File: src/rtl/au_cnt_c.sv
// ---------------------------------------------------------------------------
// au_inc_c : WIDTH-bit incrementer, z = a + ci, co = carry out of the MSB.
//   a   in  WIDTH  operand
//   ci  in  1      carry in (increment enable)
//   z   out WIDTH  sum modulo 2**WIDTH
//   co  out 1      carry out
// The carry into bit i is ci AND a[0..i-1]. That is a prefix-AND over the
// vector {a, ci}, built in one of three styles:
//   ARCH 0 ripple, ARCH 1 Sklansky, ARCH 2 Kogge-Stone.
//
// au_cnt_c : registered up-counter built around au_inc_c.
//   clk      in  1      clock, rising edge
//   rst      in  1      synchronous reset, active-high (highest priority)
//   ld       in  1      load strobe, cnt <= ld_val (beats inc)
//   ld_val   in  WIDTH  load value
//   inc      in  1      increment enable
//   ovf_clr  in  1      clear sticky overflow (a new set on the same edge wins)
//   cnt      out WIDTH  registered count
//   tc       out 1      terminal count, cnt == all-ones (combinational)
//   co       out 1      registered carry pulse, aligned with the wrapped count
//   ovf      out 1      sticky overflow flag
// SAT=1 holds the count at all-ones. A blocked increment still raises co.
// ---------------------------------------------------------------------------

module au_inc_c #(
  parameter int WIDTH = 8,
  parameter int ARCH  = 0
) (
  input  logic [WIDTH-1:0] a,
  input  logic             ci,
  output logic [WIDTH-1:0] z,
  output logic             co
);

  localparam int N = WIDTH + 1;
  localparam int L = $clog2(N);

  logic [N-1:0]      x;
  logic [N-1:0]      pfx;
  logic [L:0][N-1:0] lvl;

  // x[0] = ci, x[i+1] = a[i]; pfx[i] = AND of x[0..i] = carry into bit i
  assign x = {a, ci};

  always_comb begin
    lvl    = '0;
    pfx    = '0;
    lvl[0] = x;
    if (ARCH == 0) begin
      pfx[0] = x[0];
      for (int i = 1; i < N; i++) begin
        pfx[i] = pfx[i-1] & x[i];
      end
    end else begin
      for (int k = 0; k < L; k++) begin
        lvl[k+1] = lvl[k];
        if (ARCH == 2) begin
          // Kogge-Stone: every node combines with the node 2**k below it
          for (int i = (1 << k); i < N; i++) begin
            lvl[k+1][i] = lvl[k][i] & lvl[k][i-(1 << k)];
          end
        end else begin
          // Sklansky: the upper half of each 2**(k+1) block takes the
          // last node of its lower half
          for (int b = 0; b < N; b += (2 << k)) begin
            for (int j = (1 << k); j < (2 << k); j++) begin
              if (b + j < N) begin
                lvl[k+1][b+j] = lvl[k][b+j] & lvl[k][b+(1 << k)-1];
              end
            end
          end
        end
      end
      pfx = lvl[L];
    end
  end

  assign z  = x[N-1:1] ^ pfx[N-2:0];
  assign co = pfx[N-1];

endmodule

module au_cnt_c #(
  parameter int WIDTH = 8,
  parameter int ARCH  = 0,
  parameter int SAT   = 0
) (
  input  logic             clk,
  input  logic             rst,
  input  logic             ld,
  input  logic [WIDTH-1:0] ld_val,
  input  logic             inc,
  input  logic             ovf_clr,
  output logic [WIDTH-1:0] cnt,
  output logic             tc,
  output logic             co,
  output logic             ovf
);

  if (WIDTH < 1 || ARCH < 0 || ARCH > 2 || SAT < 0 || SAT > 1) begin : g_param_err
    $fatal(1, "ERROR: au_cnt_c illegal parameters WIDTH=%0d ARCH=%0d SAT=%0d",
           WIDTH, ARCH, SAT);
  end

  logic [WIDTH-1:0] cnt_q, cnt_d;
  logic             co_q, co_d;
  logic             ovf_q, ovf_d;
  logic [WIDTH-1:0] inc_z;
  logic             inc_co;

  au_inc_c #(
    .WIDTH (WIDTH),
    .ARCH  (ARCH)
  ) u_inc (
    .a  (cnt_q),
    .ci (inc),
    .z  (inc_z),
    .co (inc_co)
  );

  assign tc = &cnt_q;

  always_comb begin
    cnt_d = cnt_q;
    co_d  = 1'b0;
    if (ld) begin
      cnt_d = ld_val;
    end else if (inc) begin
      if (SAT == 1 && tc) begin
        // saturated: count stays at all-ones, the lost carry is reported
        co_d = 1'b1;
      end else begin
        cnt_d = inc_z;
        co_d  = inc_co;
      end
    end
    // a carry on this edge outranks a clear request
    ovf_d = co_d | (ovf_q & ~ovf_clr);
  end

  always_ff @(posedge clk) begin
    if (rst) begin
      cnt_q <= '0;
      co_q  <= 1'b0;
      ovf_q <= 1'b0;
    end else begin
      cnt_q <= cnt_d;
      co_q  <= co_d;
      ovf_q <= ovf_d;
    end
  end

  assign cnt = cnt_q;
  assign co  = co_q;
  assign ovf = ovf_q;

endmodule

File: config.mk
export PLATFORM = ihp-sg13g2
export DESIGN_NAME = au_cnt_c
export DESIGN_NICKNAME = d
export VERILOG_FILES = /design/src/rtl/au_cnt_c.sv
export SDC_FILE = /design/constraint.sdc
export NUM_CORES = 1
export LEC_CHECK = 0
export BUFFER_PORTS_ARGS = -buffer_cell sg13g2_buf_4
export CAP_MARGIN = 25
export CORE_AREA = 22 22 85 88
export CTS_CLUSTER_SIZE = 8
export DETAILED_ROUTE_END_ITERATION = 10
export DIE_AREA = 0 0 107 110
export PLACE_DENSITY = 0.46
export SYNTH_ARGS = -nofsm -noshare
export SYNTH_HDL_FRONTEND = slang
export SYNTH_SLANG_ARGS = --single-unit
File: constraint.sdc
create_clock -name clk -period 2.06 [get_ports clk]
set_input_delay 0.206 -clock clk [delete_from_list [all_inputs] [get_ports clk]]
set_output_delay 0.206 -clock clk [all_outputs]
set_load 0.02 [all_outputs]
File: ihp-sg13g2_excerpts/config.mk
# Some lines of ihp-sg13g2/config.mk
# A value set with ?= is a default, which the design's own settings replace.
export DONT_USE_CELLS += \
sg13g2_lgcp_1 \
sg13g2_sighold \
sg13g2_slgcp_1 \
sg13g2_dfrbp_2
export IO_PLACER_V ?= Metal2
export IO_PLACER_H ?= Metal3
export CORE_MARGIN ?= 17.5
export PLACE_DENSITY ?= 0.65
export MIN_ROUTING_LAYER    ?= Metal2
export MAX_ROUTING_LAYER    ?= Metal5
File: ihp-sg13g2_excerpts/tech.lef
# Some lines of ihp-sg13g2/lef/sg13g2_tech.lef
LAYER Metal2
  TYPE ROUTING ;
  DIRECTION VERTICAL ;
  PITCH 0.48 ;
  WIDTH 0.20 ;
END Metal2
LAYER Metal3
  TYPE ROUTING ;
  DIRECTION HORIZONTAL ;
  PITCH 0.42 ;
  WIDTH 0.20 ;
END Metal3
LAYER Metal4
  TYPE ROUTING ;
  DIRECTION VERTICAL ;
  PITCH 0.48 ;
  WIDTH 0.20 ;
END Metal4
LAYER Metal5
  TYPE ROUTING ;
  DIRECTION HORIZONTAL ;
  PITCH 0.42 ;
  WIDTH 0.20 ;
END Metal5
# Some lines of ihp-sg13g2/lef/sg13g2_stdcell.lef
SITE CoreSite
  CLASS CORE ;
  SIZE 0.48 BY 3.78 ;
END CoreSite
File: ihp-sg13g2_excerpts/setRC.tcl
# Some lines of ihp-sg13g2/setRC.tcl
# Resistance in kohm and capacitance in pF, per um of wire. Final timing uses extracted values instead.
set_layer_rc -layer Metal2 -resistance 2.53519E-03 -capacitance 1.69121E-04
set_layer_rc -layer Metal3 -resistance 1.54329E-03 -capacitance 1.82832E-04
set_layer_rc -layer Metal4 -resistance 6.31424E-04 -capacitance 1.66454E-04
set_layer_rc -layer Metal5 -resistance 6.84051E-04 -capacitance 8.57431E-05
set_wire_rc -signal -resistance 2.07259E-03 -capacitance 1.73072E-04
set_wire_rc -clock -resistance 2.48603E-03 -capacitance 1.44812E-04
File: ihp-sg13g2_excerpts/cells.lib
/* An excerpt, not the whole library; the values are those that the flow read. It holds, for a
   selection of cell families, the type with the most instances after synthesis (run 1). It also
   covers part of the worst setup path after synthesis (run 1). Some of that path's arcs have their
   delay table, in full. Further tables are examples, with their first few index points only. Other
   cells, attributes and tables are omitted. */
/* ihp-sg13g2/lib/sg13g2_stdcell_typ_1p20V_25C.lib */
library (sg13g2_stdcell_typ_1p20V_25C) {
  delay_model : table_lookup;
  capacitive_load_unit (1,pf);
  leakage_power_unit : "1pW";
  time_unit : "1ns";
  voltage_unit : "1V";
  input_threshold_pct_fall : 50;
  input_threshold_pct_rise : 50;
  nom_temperature : 25;
  nom_voltage : 1.2;
  output_threshold_pct_fall : 50;
  output_threshold_pct_rise : 50;
  slew_lower_threshold_pct_fall : 20;
  slew_lower_threshold_pct_rise : 20;
  slew_upper_threshold_pct_fall : 80;
  slew_upper_threshold_pct_rise : 80;
  operating_conditions (sg13g2_stdcell_typ_1p20V_25C) {
    process : 1;
    temperature : 25;
    voltage : 1.2;
  }
  lu_table_template (TIMING_DELAY_7x7ds1) {
    variable_1 : input_net_transition;
    variable_2 : total_output_net_capacitance;
  }
  power_lut_template (passive_POWER_7x1ds1) {
    variable_1 : input_transition_time;
  }
  cell (sg13g2_a21oi_1) {
    area : 9.072;
    cell_leakage_power : 114.477;
    pin (Y) {
      direction : "output";
      function : "!((A1*A2)+B1)";
    }
    pin (A1) {
      direction : "input";
      capacitance : 0.00301392;
    }
    pin (A2) {
      direction : "input";
      capacitance : 0.00304949;
    }
    pin (B1) {
      direction : "input";
      capacitance : 0.00287829;
    }
  }
  cell (sg13g2_dfrbpq_1) {
    area : 48.9888;
    cell_leakage_power : 510.516;
    pin (Q) {
      direction : "output";
      function : "IQ";
      timing () {
        related_pin : "CLK";
        timing_sense : non_unate;
        timing_type : rising_edge;
        cell_rise (TIMING_DELAY_7x7ds1) {
          index_1 ("0.0186, 0.0966, 0.174, 0.3294, 0.6408, 1.263, 2.5074");
          index_2 ("0.001, 0.0234, 0.039, 0.0648, 0.108, 0.18, 0.3");
          values ( \
            "0.156312, 0.221556, 0.264872, 0.336742, 0.456284, 0.655461, 0.98727", \
            "0.193883, 0.259702, 0.303134, 0.374646, 0.494267, 0.693571, 1.02603", \
            "0.219552, 0.28525, 0.328671, 0.400172, 0.519756, 0.718981, 1.05283", \
            "0.258003, 0.323679, 0.367198, 0.438686, 0.558207, 0.75734, 1.0894", \
            "0.313349, 0.378983, 0.422406, 0.494019, 0.613563, 0.812697, 1.14462", \
            "0.389671, 0.455303, 0.498808, 0.570266, 0.689911, 0.889149, 1.22102", \
            "0.492522, 0.55849, 0.601935, 0.673454, 0.793027, 0.992345, 1.32417" \
          );
        }
      }
    }
    pin (CLK) {
      direction : "input";
      capacitance : 0.00276968;
      internal_power () {
        rise_power (passive_POWER_7x1ds1) {
          index_1 ("0.0186, 0.0966, 0.174");
          values ( \
            "0.0110468, 0.0106605, 0.0106869" \
          );
        }
      }
    }
    pin (D) {
      direction : "input";
      capacitance : 0.00141962;
    }
    pin (RESET_B) {
      direction : "input";
      capacitance : 0.00508666;
    }
    ff (IQ,IQN) {
      clear : "RESET_B'";
      clocked_on : "CLK";
      next_state : "D";
    }
  }
  cell (sg13g2_nand2_1) {
    area : 7.2576;
    cell_leakage_power : 81.2456;
    pin (Y) {
      direction : "output";
      function : "!(A*B)";
    }
    pin (A) {
      direction : "input";
      capacitance : 0.00288593;
    }
    pin (B) {
      direction : "input";
      capacitance : 0.00297812;
    }
  }
  cell (sg13g2_nand3_1) {
    area : 9.072;
    pin (Y) {
      direction : "output";
      function : "!(A*B*C)";
      timing () {
        related_pin : "C";
        timing_sense : negative_unate;
        timing_type : combinational;
        cell_fall (TIMING_DELAY_7x7ds1) {
          index_1 ("0.0186, 0.0966, 0.174, 0.3294, 0.6408, 1.263, 2.5074");
          index_2 ("0.001, 0.0234, 0.039, 0.0648, 0.108, 0.18, 0.3");
          values ( \
            "0.0571511, 0.192513, 0.285443, 0.439264, 0.696317, 1.12471, 1.839", \
            "0.0828929, 0.223763, 0.317191, 0.471129, 0.728545, 1.15743, 1.87152", \
            "0.099889, 0.250183, 0.344842, 0.499122, 0.756678, 1.18554, 1.8998", \
            "0.123249, 0.295429, 0.395541, 0.55316, 0.811579, 1.24064, 1.95658", \
            "0.153729, 0.37037, 0.482429, 0.65214, 0.919915, 1.35218, 2.06685", \
            "0.191117, 0.4857, 0.621321, 0.817591, 1.11162, 1.56554, 2.29138", \
            "0.248953, 0.650458, 0.832689, 1.07665, 1.42319, 1.93123, 2.70611" \
          );
        }
      }
    }
    pin (A) {
      direction : "input";
      capacitance : 0.00287977;
    }
    pin (B) {
      direction : "input";
      capacitance : 0.00300949;
    }
    pin (C) {
      direction : "input";
      capacitance : 0.00297917;
    }
  }
  cell (sg13g2_nor2_1) {
    area : 7.2576;
    pin (Y) {
      direction : "output";
      function : "!(A+B)";
      timing () {
        related_pin : "A";
        timing_sense : negative_unate;
        timing_type : combinational;
        cell_rise (TIMING_DELAY_7x7ds1) {
          index_1 ("0.0186, 0.0966, 0.174, 0.3294, 0.6408, 1.263, 2.5074");
          index_2 ("0.001, 0.0234, 0.039, 0.0648, 0.108, 0.18, 0.3");
          values ( \
            "0.0419479, 0.172917, 0.262696, 0.410879, 0.65908, 1.07259, 1.76256", \
            "0.0656106, 0.20404, 0.294121, 0.442904, 0.691418, 1.10509, 1.79543", \
            "0.078468, 0.231196, 0.322426, 0.471306, 0.720053, 1.13415, 1.82326", \
            "0.0942048, 0.278964, 0.376611, 0.528871, 0.778382, 1.19248, 1.88214", \
            "0.113173, 0.354733, 0.468592, 0.635964, 0.89528, 1.31255, 2.0027", \
            "0.138483, 0.462657, 0.607311, 0.806095, 1.09842, 1.54006, 2.23976", \
            "0.171975, 0.607649, 0.801928, 1.06065, 1.41535, 1.92632, 2.68189" \
          );
        }
      }
    }
    pin (A) {
      direction : "input";
      capacitance : 0.00304068;
    }
    pin (B) {
      direction : "input";
      capacitance : 0.00291906;
    }
  }
  cell (sg13g2_o21ai_1) {
    area : 9.072;
    cell_leakage_power : 126.64;
    pin (Y) {
      direction : "output";
      function : "!((A1+A2)*B1)";
    }
    pin (A1) {
      direction : "input";
      capacitance : 0.00337155;
    }
    pin (A2) {
      direction : "input";
      capacitance : 0.0033406;
    }
    pin (B1) {
      direction : "input";
      capacitance : 0.00320963;
    }
  }
  cell (sg13g2_xor2_1) {
    area : 14.5152;
    cell_leakage_power : 184.817;
    pin (X) {
      direction : "output";
      function : "(A^B)";
    }
    pin (A) {
      direction : "input";
      capacitance : 0.00574527;
    }
    pin (B) {
      direction : "input";
      capacitance : 0.00513561;
    }
  }
}
Use of the excerpt's cells after synthesis (run 1)
{"lib_cell": "dfrbpq_1", "n": 10, "area_um2": 489.9}
{"lib_cell": "nand2_1", "n": 8, "area_um2": 58.1}
{"lib_cell": "a21oi_1", "n": 7, "area_um2": 63.5}
{"lib_cell": "xor2_1", "n": 4, "area_um2": 58.1}
{"lib_cell": "o21ai_1", "n": 4, "area_um2": 36.3}
{"lib_cell": "nor2_1", "n": 4, "area_um2": 29.0}
{"lib_cell": "nand3_1", "n": 3, "area_um2": 27.2}
{"lib_cell": "other types (11)", "n": 17, "area_um2": 179.6}
{"lib_cell": "all cells", "n": 57, "area_um2": 941.7}

Worst setup path after synthesis (run 1), arc by arc
No wires, ideal clock.
{"block": "synth_path_start", "kind": "register to register", "launch_clock_arrival_ns": 0.0000}
{"lib_cell": "dfrbpq_1", "arc": "CLK->Q", "edge_in_out": "rise->rise", "in_slew_ns": 0.0000, "fanout": 6, "output_load_pF": 0.0371, "cell_delay_ns": 0.2504}
{"lib_cell": "nand4_1", "arc": "A->Y", "edge_in_out": "rise->fall", "in_slew_ns": 0.1579, "fanout": 2, "output_load_pF": 0.0064, "cell_delay_ns": 0.1451}
{"lib_cell": "nor2_1", "arc": "A->Y", "edge_in_out": "fall->rise", "in_slew_ns": 0.1253, "fanout": 2, "output_load_pF": 0.0231, "cell_delay_ns": 0.2122}
{"lib_cell": "nand3_1", "arc": "C->Y", "edge_in_out": "rise->fall", "in_slew_ns": 0.2087, "fanout": 3, "output_load_pF": 0.0083, "cell_delay_ns": 0.1559}
{"lib_cell": "and4_1", "arc": "D->X", "edge_in_out": "fall->fall", "in_slew_ns": 0.1065, "fanout": 1, "output_load_pF": 0.0014, "cell_delay_ns": 0.1202}
{"block": "synth_path_end", "arrival_ns": 0.8839, "required_time_ns": 1.9418, "setup_slack_ns": 1.0579}

==> results of run 1 <==
synth_stat cells, drive strengths merged:
| library cell | instances |
|---|---|
| a21o | 1 |
| a21oi | 7 |
| and2 | 1 |
| and4 | 2 |
| buf | 1 |
| dfrbpq | 10 |
| inv | 2 |
| nand2 | 8 |
| nand2b | 2 |
| nand3 | 3 |
| nand4 | 4 |
| nor2 | 4 |
| nor3 | 1 |
| o21ai | 4 |
| tiehi | 1 |
| xnor2 | 2 |
| xor2 | 4 |
per-stage QoR:
step	power [mW]	instance area (sq um)	hold slack (ns)	worst slack [ns]	utilization (%)
after floorplan	0.305	1010	0.259	1.06	-
final	0.402	1370	0.192	1.01	34.0
after global placement	0.337	1350	0.295	1.10	33.3
after global routing	0.420	1370	0.180	0.919	34.0
after CTS	0.408	1370	0.185	0.994	34.0
after detailed placement	0.337	1350	0.302	1.12	33.3
worst min path at each step:
stage          startpoint  endpoint  slack [ns]  cells after the start
6_report              rst    cnt[3]        0.19                      2
4_1_cts               rst    cnt[3]        0.18                      2
3_5_place_dp          ovf       ovf        0.30                      2
3_3_place_gp          ovf       ovf        0.30                      2
2_1_floorplan         rst    cnt[0]        0.26                      1
5_1_grt               rst    cnt[3]        0.18                      2
cell type report:
class,count,area share [%]
sequential,10,35.7
multi-input combinational,43,30.8
timing repair buffer,25,25.4
clock buffer,3,1.98
inverter,2,0.925
tie,10,5.28
kinds of logic (layout without fill, tap and decap cells):
family / Yosys count / count (layout) / synth area share [%]
xor gates and xnor gates: 6 / 6 / 9.25
DFF: 10 / 10 / 52.0
AOI/OAI and AO/OA: 12 / 12 / 11.9
and+or+nand+nor: 25 / 25 / 23.7
buffers and inverters: 3 / 30 / 2.31
other: 1 / 10 / 0.771
worst reg2reg max path: stages (launching register included):
cell	delay, ns
dfrbpq_1	0.26
nand4_1	0.16
nor2_1	0.13
nand3_1	0.16
and4_1	0.13
power by group through the flow:
stage | clock network, mW | logic [mW] | registers (mW)
2_1_floorplan | 0 | 0.0172 | 0.288
3_3_place_gp | 0 | 0.0526 | 0.285
3_5_place_dp | 0 | 0.0522 | 0.285
4_1_cts | 0.0755 | 0.0525 | 0.280
5_1_grt | 0.0829 | 0.0566 | 0.281
6_report | 0.0695 | 0.0515 | 0.280
state kept, by name, indices dropped and copies added (netlist names):
signal / count
cnt: 8
co: 1
ovf: 1
layer usage:
metal	GRT usage [%]	vias to the layer above	wire [um]
Metal5	0	-	0
Metal4	0	0	37
Metal3	4.59	6	1060
Metal2	6.70	192	1110
Metal1	-	269	-
==> flow_metrics.tcl, run 1 <==
set metrics [dict create \
    status "completed" \
    tritoncts "built" \
    fillers 270 \
    cp_max_fo 6 \
    r2r_start "cnt[3]" \
    port_buffers 23 \
    clk_path_buf_depth 2 \
    start_kind "register" \
    relSlewSlack_pct 93.4 \
    rows 17 \
    setup_viol 0 \
    diodes 0 \
    clockRootBuffer "buf_2" \
    grt_first_pass_wirelength_um 3330 \
    synth.area.top_cells "dfrbpq_1 (52%), a21oi_1 (6.7%), nand2_1 (6.2%)" \
    internal-power_uw 330 \
    drv_fanout 0 \
    hp-class "in -> reg" \
    netSwitchingFraction_pct 17.9 \
    final-hold-violation-count 0 \
    grt_remaining_overflow 0 \
    p_seq_share_pct 69.8 \
    antenna_found_initial 0 \
    most-common-layout-cells "buf_4 (23), dfrbpq_1 (10), tiehi (10)" \
    synth_area_per_cell_sq_um 16.5 \
    die-area_sq_mm 0.0118 \
    ctsResizeCount 0 \
    grt_max_degree 8 \
    ys_ff_latch 10 \
    clk_latency_ns 0.16 \
    via_per_inst 5.02 \
    totalWireLength_um 2200 \
    r2r_end "cnt[7]" \
    fin_crit_ns 1.05 \
    ff2ff_path_depth 4 \
    max_freq_mhz 949 \
    crit_required_ns 1.85 \
    path_buf_inv 1 \
    yosysSeqAreaShare_pct 52.0 \
    combPwrFrac_pct 12.8 \
    start_util_pct 23.3 \
    drive_above_1_share_pct 29.0 \
    final_common_cell "buf_4" \
    tightestPinTransition_ns 0.165 \
    fp.coreArea_sq_mm 0.00404 \
    multiInputGateArea_sq_um 423 \
    h-tree-depth 1 \
    drv_cap 0 \
    gp_congestion 0.474 \
    ys.warnings.count 1 \
    synth.top_cell.area_share_pct 52.0 \
    die_h_um 110 \
    fin_cells 93 \
    slowest_stage "dfrbpq_1" \
    cts.clk_slew.worst_paths_ns 0.06 \
    cts_sinks 10 \
    fin_tns_setup_ns 0 \
    detail_route.wl_per_cell_um 23.6 \
    worstPathArrival_ns 0.85 \
    cp_cell_sequence "nand4_1 > nor2_1 > buf_4" \
    rsz0062_at_grt "false" \
    path_class "reg -> out" \
    min_period_over_period_pct 51.1 \
    synth_top_area_cell "dfrbpq_1" \
    p_per_area_mw_per_mm2 292 \
    die_x_um 107 \
    syn_inst 57 \
    dp.cells 90 \
    syn_area_sq_um 942 \
    cts_setup_buffers 0 \
    leakagePower_nw 174 \
    yosysUniqueCellTypes 18 \
    endpoint "tc" \
    grtUsageTotal_pct 2.77 \
    grt_pass1_vias 498 \
    vias 467 \
    well_tap_count 0 \
    endpoint_kind "output port" \
    cp.depth 3 \
    clkPwrFrac_pct 17.3 \
    slew_violations 0 \
    vdd_drop_max_mv 1.84 \
    holdBufCountCts 0 \
    cts_buffers 3 \
    drc 0 \
    cp_top_family "simple AND/OR/NAND/NOR gates" \
    startpoint "cnt[3]" \
    skew_ns 0.00648 \
    nNetsFinal 108 \
    ios 24 \
    area_growth_pct 45.9 \
    max_stage_delay_ns 0.26 \
    r2r_slack_ns 1.12 \
    register_area_sq_um 490 \
    drt_iter0_drc 14 \
    hpwl_um 1830 \
    p_switching_uw 71.8 \
    ant_nets 0 \
    first_pass_iters 2 \
]
Note: power is estimated with default switching activity, not from simulation.
==> run 2, diff against run 1 <==
--- a/config.mk
+++ b/config.mk
@@ -5,13 +5,14 @@
 export SDC_FILE = /design/constraint.sdc
 export NUM_CORES = 1
 export LEC_CHECK = 0
+export ABC_AREA = 1
 export BUFFER_PORTS_ARGS = -buffer_cell sg13g2_buf_4
 export CAP_MARGIN = 25
 export CORE_AREA = 22 22 85 88
 export CTS_CLUSTER_SIZE = 8
 export DETAILED_ROUTE_END_ITERATION = 10
 export DIE_AREA = 0 0 107 110
-export PLACE_DENSITY = 0.46
+export PLACE_DENSITY = 0.51
 export SYNTH_ARGS = -nofsm -noshare
 export SYNTH_HDL_FRONTEND = slang
 export SYNTH_SLANG_ARGS = --single-unit
==> constraint.sdc (replaced) <==
create_clock -name clk -period 0.9 [get_ports clk]
set_input_delay 0.09 -clock clk [delete_from_list [all_inputs] [get_ports clk]]
set_output_delay 0.09 -clock clk [all_outputs]
set_load 0.02 [all_outputs]
==> flow_metrics.tcl, run 2 <==
set metrics [dict create \
    well_tap_count 0 \
    drv_fanout 0 \
    synth_ff_type "dfrbpq_1" \
    status "completed" \
    synth_top_area_cell "dfrbpq_1" \
    setup_viol 0 \
    tightestPinTransition_ns 0.161 \
    synth_compound_area_share_pct 17.1 \
    fin_crit_ns 0.830 \
    via_per_inst 4.92 \
    synth.area.top_cells "dfrbpq_1 (47%), nand2_1 (7.7%), a21oi_1 (6.1%)" \
    totalWireLength_um 2260 \
    yosysSeqAreaShare_pct 47.0 \
    cts.clk_slew.worst_paths_ns 0.06 \
    detail_route.wl_per_cell_um 21.3 \
    largest_reg_flops 8 \
    cp_max_fo 4 \
    relSlewSlack_pct 93.6 \
    final_core_util_pct 37.2 \
    holdBufCountCts 0 \
    rsz0062_at_grt "false" \
    antenna_found_initial 0 \
    p_per_area_mw_per_mm2 621 \
    synth_comb_area_leader "simple AND/OR/NAND/NOR gates" \
    final-hold-violation-count 0 \
    synth_xor_area_share_pct 4.18 \
    most-common-layout-cells "buf_4 (23), nand2_1 (10), tiehi (10)" \
    dp.cells 102 \
    die_h_um 110 \
    path_class "reg -> out" \
    gp_congestion 0.481 \
    die-area_sq_mm 0.0118 \
    yosysMostFrequentCell "nand2_1" \
    grt_remaining_overflow 0 \
    drc 0 \
    start_kind "register" \
    muxShareOfSynthArea_pct 0 \
    synth.top_cell.area_share_pct 47.0 \
    nNetsFinal 121 \
    worstPathArrival_ns 0.74 \
    ys_ff_latch 10 \
    fp.coreArea_sq_mm 0.00404 \
    slew_violations 0 \
    rows 17 \
    top_register "cnt" \
    hp-class "in -> reg" \
    holdWs_ns 0.0799 \
    yosysUniqueCellTypes 18 \
    crit_required_ns 0.81 \
    drv_cap 0 \
    skew_ns 0.00836 \
    ant_nets 0 \
    dr_wl_metal3_um 1010 \
    cp_cell_sequence "nand2_2 > nor2_2 > and2_1 > buf_4" \
    tritoncts "built" \
    drt-metal2-wl_um 1240 \
    h-tree-depth 1 \
    max_stage_delay_ns 0.22 \
    dr_wl_metal4_um 5 \
    drive_above_1_share_pct 45.3 \
    clk_latency_ns 0.16 \
    vdd_drop_max_mv 4.48 \
    cts_sinks 10 \
    setup_ws_ns 0.0703 \
    drt_iter0_drc 20 \
    fin_tns_setup_ns 0 \
    grtUsageTotal_pct 2.88 \
    area_growth_pct 44.3 \
    endpoint_kind "output port" \
    ios 24 \
    yosys.area_share.simple_pct 27.7 \
    vias 521 \
    diodes 0 \
    min_period_over_period_pct 92.2 \
    start_util_pct 25.8 \
    first_pass_iters 3 \
    port_buffers 23 \
    ys.warnings.count 1 \
    die_x_um 107 \
    grt_first_pass_wirelength_um 3560 \
    clockRootBuffer "buf_2" \
    syn_inst 68 \
    fin_cells 106 \
    syn_area_sq_mm 0.00104 \
    synth_common_cells "nand2_1 (11), dfrbpq_1 (10), a21oi_1 (7)" \
    clk_path_buf_depth 2 \
    synth_area_per_cell_sq_um 15.3 \
    hpwl_um 1910 \
    grt_pass1_vias 574 \
    slowest_stage "dfrbpq_2" \
    pre_cts_slack_ns 0.0885 \
    leakagePower_nw 167 \
    cts_buffers 3 \
    final_common_cell "buf_4" \
    grt_max_degree 9 \
    max_freq_mhz 1210 \
]
==> run 2: cell types whose count changed in the layout (fill, tap and decap cells not counted), sizes merged, moves of 2 or more <==
cell	before	now
and4	2	0
inv	2	6
nand2	8	16
nor2	4	7
a21oi	7	11
nand3	3	0
nand4	4	0
xor2	4	0
nand2b	2	5
==> run 2: cell type report <==
cell class	instances	area (sq um)
Fill cell	267	2540
Multi-Input combinational cell	51	513
Sequential cell	10	499
Timing Repair Buffer	26	356
Tie cell	10	72.6
Inverter	6	34.5
Clock buffer	3	27.2
==> run 2: routing by layer <==
layer | GRT usage (%) | up-vias | share of wire (%)
Metal1 | - | 293 | -
Metal2 | 7.19 | 226 | 55
Metal5 | 0 | - | 0
Metal3 | 4.62 | 2 | 45
Metal4 | 0 | 0 | 0.22
==> run 2: metrics by stage <==
step / area [sq um] / power (mW)
3_3_place_gp: 1460 / 0.783
6_report: 1500 / 0.933
4_1_cts: 1480 / 0.945
3_5_place_dp: 1460 / 0.783
5_1_grt: 1500 / 0.972
2_1_floorplan: 1110 / 0.706
==> run 2: worst paths after layout <==
check             startpoint     end  slack, ns  cells after the start
setup / recovery      cnt[4]      tc       0.07                      4
hold / removal           rst  cnt[5]       0.08                      2
setup reg to reg      cnt[0]  cnt[7]       0.07                      5
hold reg to reg          ovf     ovf       0.31                      2
==> run 2: logic make-up (layout without fill, tap and decap cells) <==
logic type,count (synthesis),in the layout
AO/OA/AOI/OAI,17,17
flip-flops,10,10
XOR/XNOR,3,3
buffers and inverters,6,35
other,1,10
AND/OR/NAND/NOR,31,31
==> run 2: power by group <==
group	internal, mW	switching, mW
combinational	0.0714	0.0633
clock	0.0664	0.0906
sequential	0.627	0.0145
total	0.765	0.168
==> run 2: repair_timing <==
| item | CTS | global route |
|---|---|---|
| endpoints found under the setup margin | 1 | 4 |
| resized for setup | 3 | 3 |
| pin swaps | 0 | 3 |
| cloned | 0 | 0 |
| setup buffers | 0 | 2 |
==> run 2: worst max-delay path: cells and delay by family, from the launching register on <==
kind / cells / cell delay, ns
buffers and inverters: 1 / 0.11
AND/OR/NAND/NOR: 3 / 0.25
flip-flops: 1 / 0.22
==> run 3, diff against run 2 <==
--- a/config.mk
+++ b/config.mk
@@ -12,7 +12,7 @@
 export CTS_CLUSTER_SIZE = 8
 export DETAILED_ROUTE_END_ITERATION = 10
 export DIE_AREA = 0 0 107 110
-export PLACE_DENSITY = 0.51
+export PLACE_DENSITY = 0.49
 export SYNTH_ARGS = -nofsm -noshare
 export SYNTH_HDL_FRONTEND = slang
 export SYNTH_SLANG_ARGS = --single-unit
==> constraint.sdc (replaced) <==
create_clock -name clk -period 1 [get_ports clk]
set_input_delay 0.1 -clock clk [delete_from_list [all_inputs] [get_ports clk]]
set_output_delay 0.1 -clock clk [all_outputs]
set_load 0.02 [all_outputs]
==> flow_metrics.tcl, run 3 (synthesized netlist as in run 2, its figures left out) <==
set metrics [dict create \
    ios 24 \
    status "completed" \
    via_per_inst 4.62 \
    h-tree-depth 1 \
    drc 0 \
    start_kind "register" \
    final-hold-violation-count 0 \
    most-common-layout-cells "buf_4 (23), nand2_1 (10), dfrbpq_1 (10), tiehi (10), a21oi_1 (7)" \
    die_h_um 110 \
    crit_required_ns 0.90 \
    max_stage_delay_ns 0.24 \
    clk_latency_ns 0.17 \
    top_register "cnt" \
    netSwitchingFraction_pct 18.8 \
    drv_fanout 0 \
    nNetsFinal 119 \
    p_seq_share_pct 68.1 \
    well_tap_count 0 \
    grt_first_pass_wirelength_um 3600 \
    fp.coreArea_sq_mm 0.00404 \
    vdd_drop_max_mv 3.98 \
    min_period_over_period_pct 90.7 \
    ff2ff_path_depth 5 \
    internal-power_uw 683 \
    fillers 269 \
    die-area_sq_mm 0.0118 \
    cts_sinks 10 \
    hpwl_um 1900 \
    rows 17 \
    gp_congestion 0.472 \
    diodes 0 \
    min_from "rst" \
    cp_max_fo 4 \
    p_switching_uw 158 \
    grt_max_degree 9 \
    vias 480 \
    area_growth_pct 42.0 \
    grt_remaining_overflow 0 \
    final_common_cell "buf_4" \
    detail_route.wl_per_cell_um 21.4 \
    die_x_um 107 \
    fin_crit_ns 0.907 \
    final_core_util_pct 36.6 \
    start_util_pct 25.8 \
    setup_viol 0 \
    first_pass_iters 2 \
    hp-class "in -> reg" \
    antenna_found_initial 0 \
    r2r_slack_ns 0.15 \
    p_per_area_mw_per_mm2 569 \
    combPwrFrac_pct 14.3 \
    register_area_sq_um 490 \
    clkPwrFrac_pct 17.6 \
    ant_nets 0 \
    hold_path_end "cnt[4]" \
    fin_total_pwr_uw 841 \
    clockRootBuffer "buf_2" \
    tightestPinTransition_ns 0.165 \
    path_buf_inv 1 \
    min_path_cells 2 \
    path_class "reg -> out" \
    cp_cell_sequence "nand2_2 > nor2_2 > and2_1 > buf_4" \
    drv_cap 0 \
    cts_setup_buffers 0 \
    fin_tns_setup_ns 0 \
    r2r_end "cnt[7]" \
    clk_path_buf_depth 2 \
    largest_reg_flops 8 \
    grtUsageTotal_pct 2.93 \
    drive_above_1_share_pct 41.3 \
    endpoint_kind "output port" \
    cts_buffers 3 \
    port_buffers 23 \
    tritoncts "built" \
    multiInputGateArea_sq_um 513 \
    totalWireLength_um 2230 \
    worstPathArrival_ns 0.81 \
    grt_pass1_vias 566 \
    rsz0062_at_grt "false" \
    skew_ns 0.00971 \
    cts.clk_slew.worst_paths_ns 0.07 \
    r2r_start "cnt[0]" \
    relSlewSlack_pct 93.4 \
    max_freq_mhz 1100 \
    drt_iter0_drc 25 \
    leakagePower_nw 168 \
    slew_violations 0 \
    cp_top_family "simple AND/OR/NAND/NOR gates" \
    slowest_stage "dfrbpq_1" \
    cp.depth 4 \
]
-- run 3: layout make-up --
type                       count  share of cell area (%)
multi-input combinational     51                    34.7
sequential                    10                    33.1
timing repair buffer          24                    23.1
tie                           10                    4.91
inverter                       6                    2.33
clock buffer                   3                    1.84
-- run 3: worst register-to-register path, stage by stage (launching register included) --
cell and delay, ns:
dfrbpq_1 0.24, nand2_2 0.09, nor2_2 0.16, a21oi_2 0.11, nor2b_1 0.09, nor2_2 0.04
-- run 3: how the worst max path moves through the flow --
stage,start,to,slack (ns)
floorplan,cnt[3],cnt[7],0.12
global placement,cnt[3],cnt[7],0.19
detailed placement,cnt[0],cnt[6],0.16
CTS,cnt[3],tc,0.04
global route,cnt[3],tc,0.008
finish,cnt[3],tc,0.09
-- run 3: layer usage --
layer	GRT usage (%)	wire length, um	vias to the layer above
Metal5	0	0	-
Metal1	-	-	289
Metal4	0	10	0
Metal3	4.39	968	4
Metal2	7.68	1250	187
-- run 3: what timing repair did --
action	4_1_cts	5_1_grt
endpoints found under the setup margin	0	1
resized for setup	0	1
hold buffers	0	0
-- run 3: per-stage QoR --
step	setup WS, ns	hold WS (ns)	instances	cell area (sq um)
after CTS	0.0410	0.0813	104	1480
after detailed placement	0.161	0.269	101	1450
after floorplan	0.124	0.150	77	1110
after global placement	0.188	0.269	101	1450
final	0.0930	0.0828	104	1480
after global routing	0.00784	0.0741	104	1480
-- run 3: power by group through the flow --
stage	logic (mW)	registers (mW)	clock network (mW)
6_report	0.120	0.573	0.148
4_1_cts	0.122	0.572	0.156
2_1_floorplan	0.0448	0.590	0
3_3_place_gp	0.122	0.581	0
5_1_grt	0.134	0.574	0.169
3_5_place_dp	0.122	0.582	0
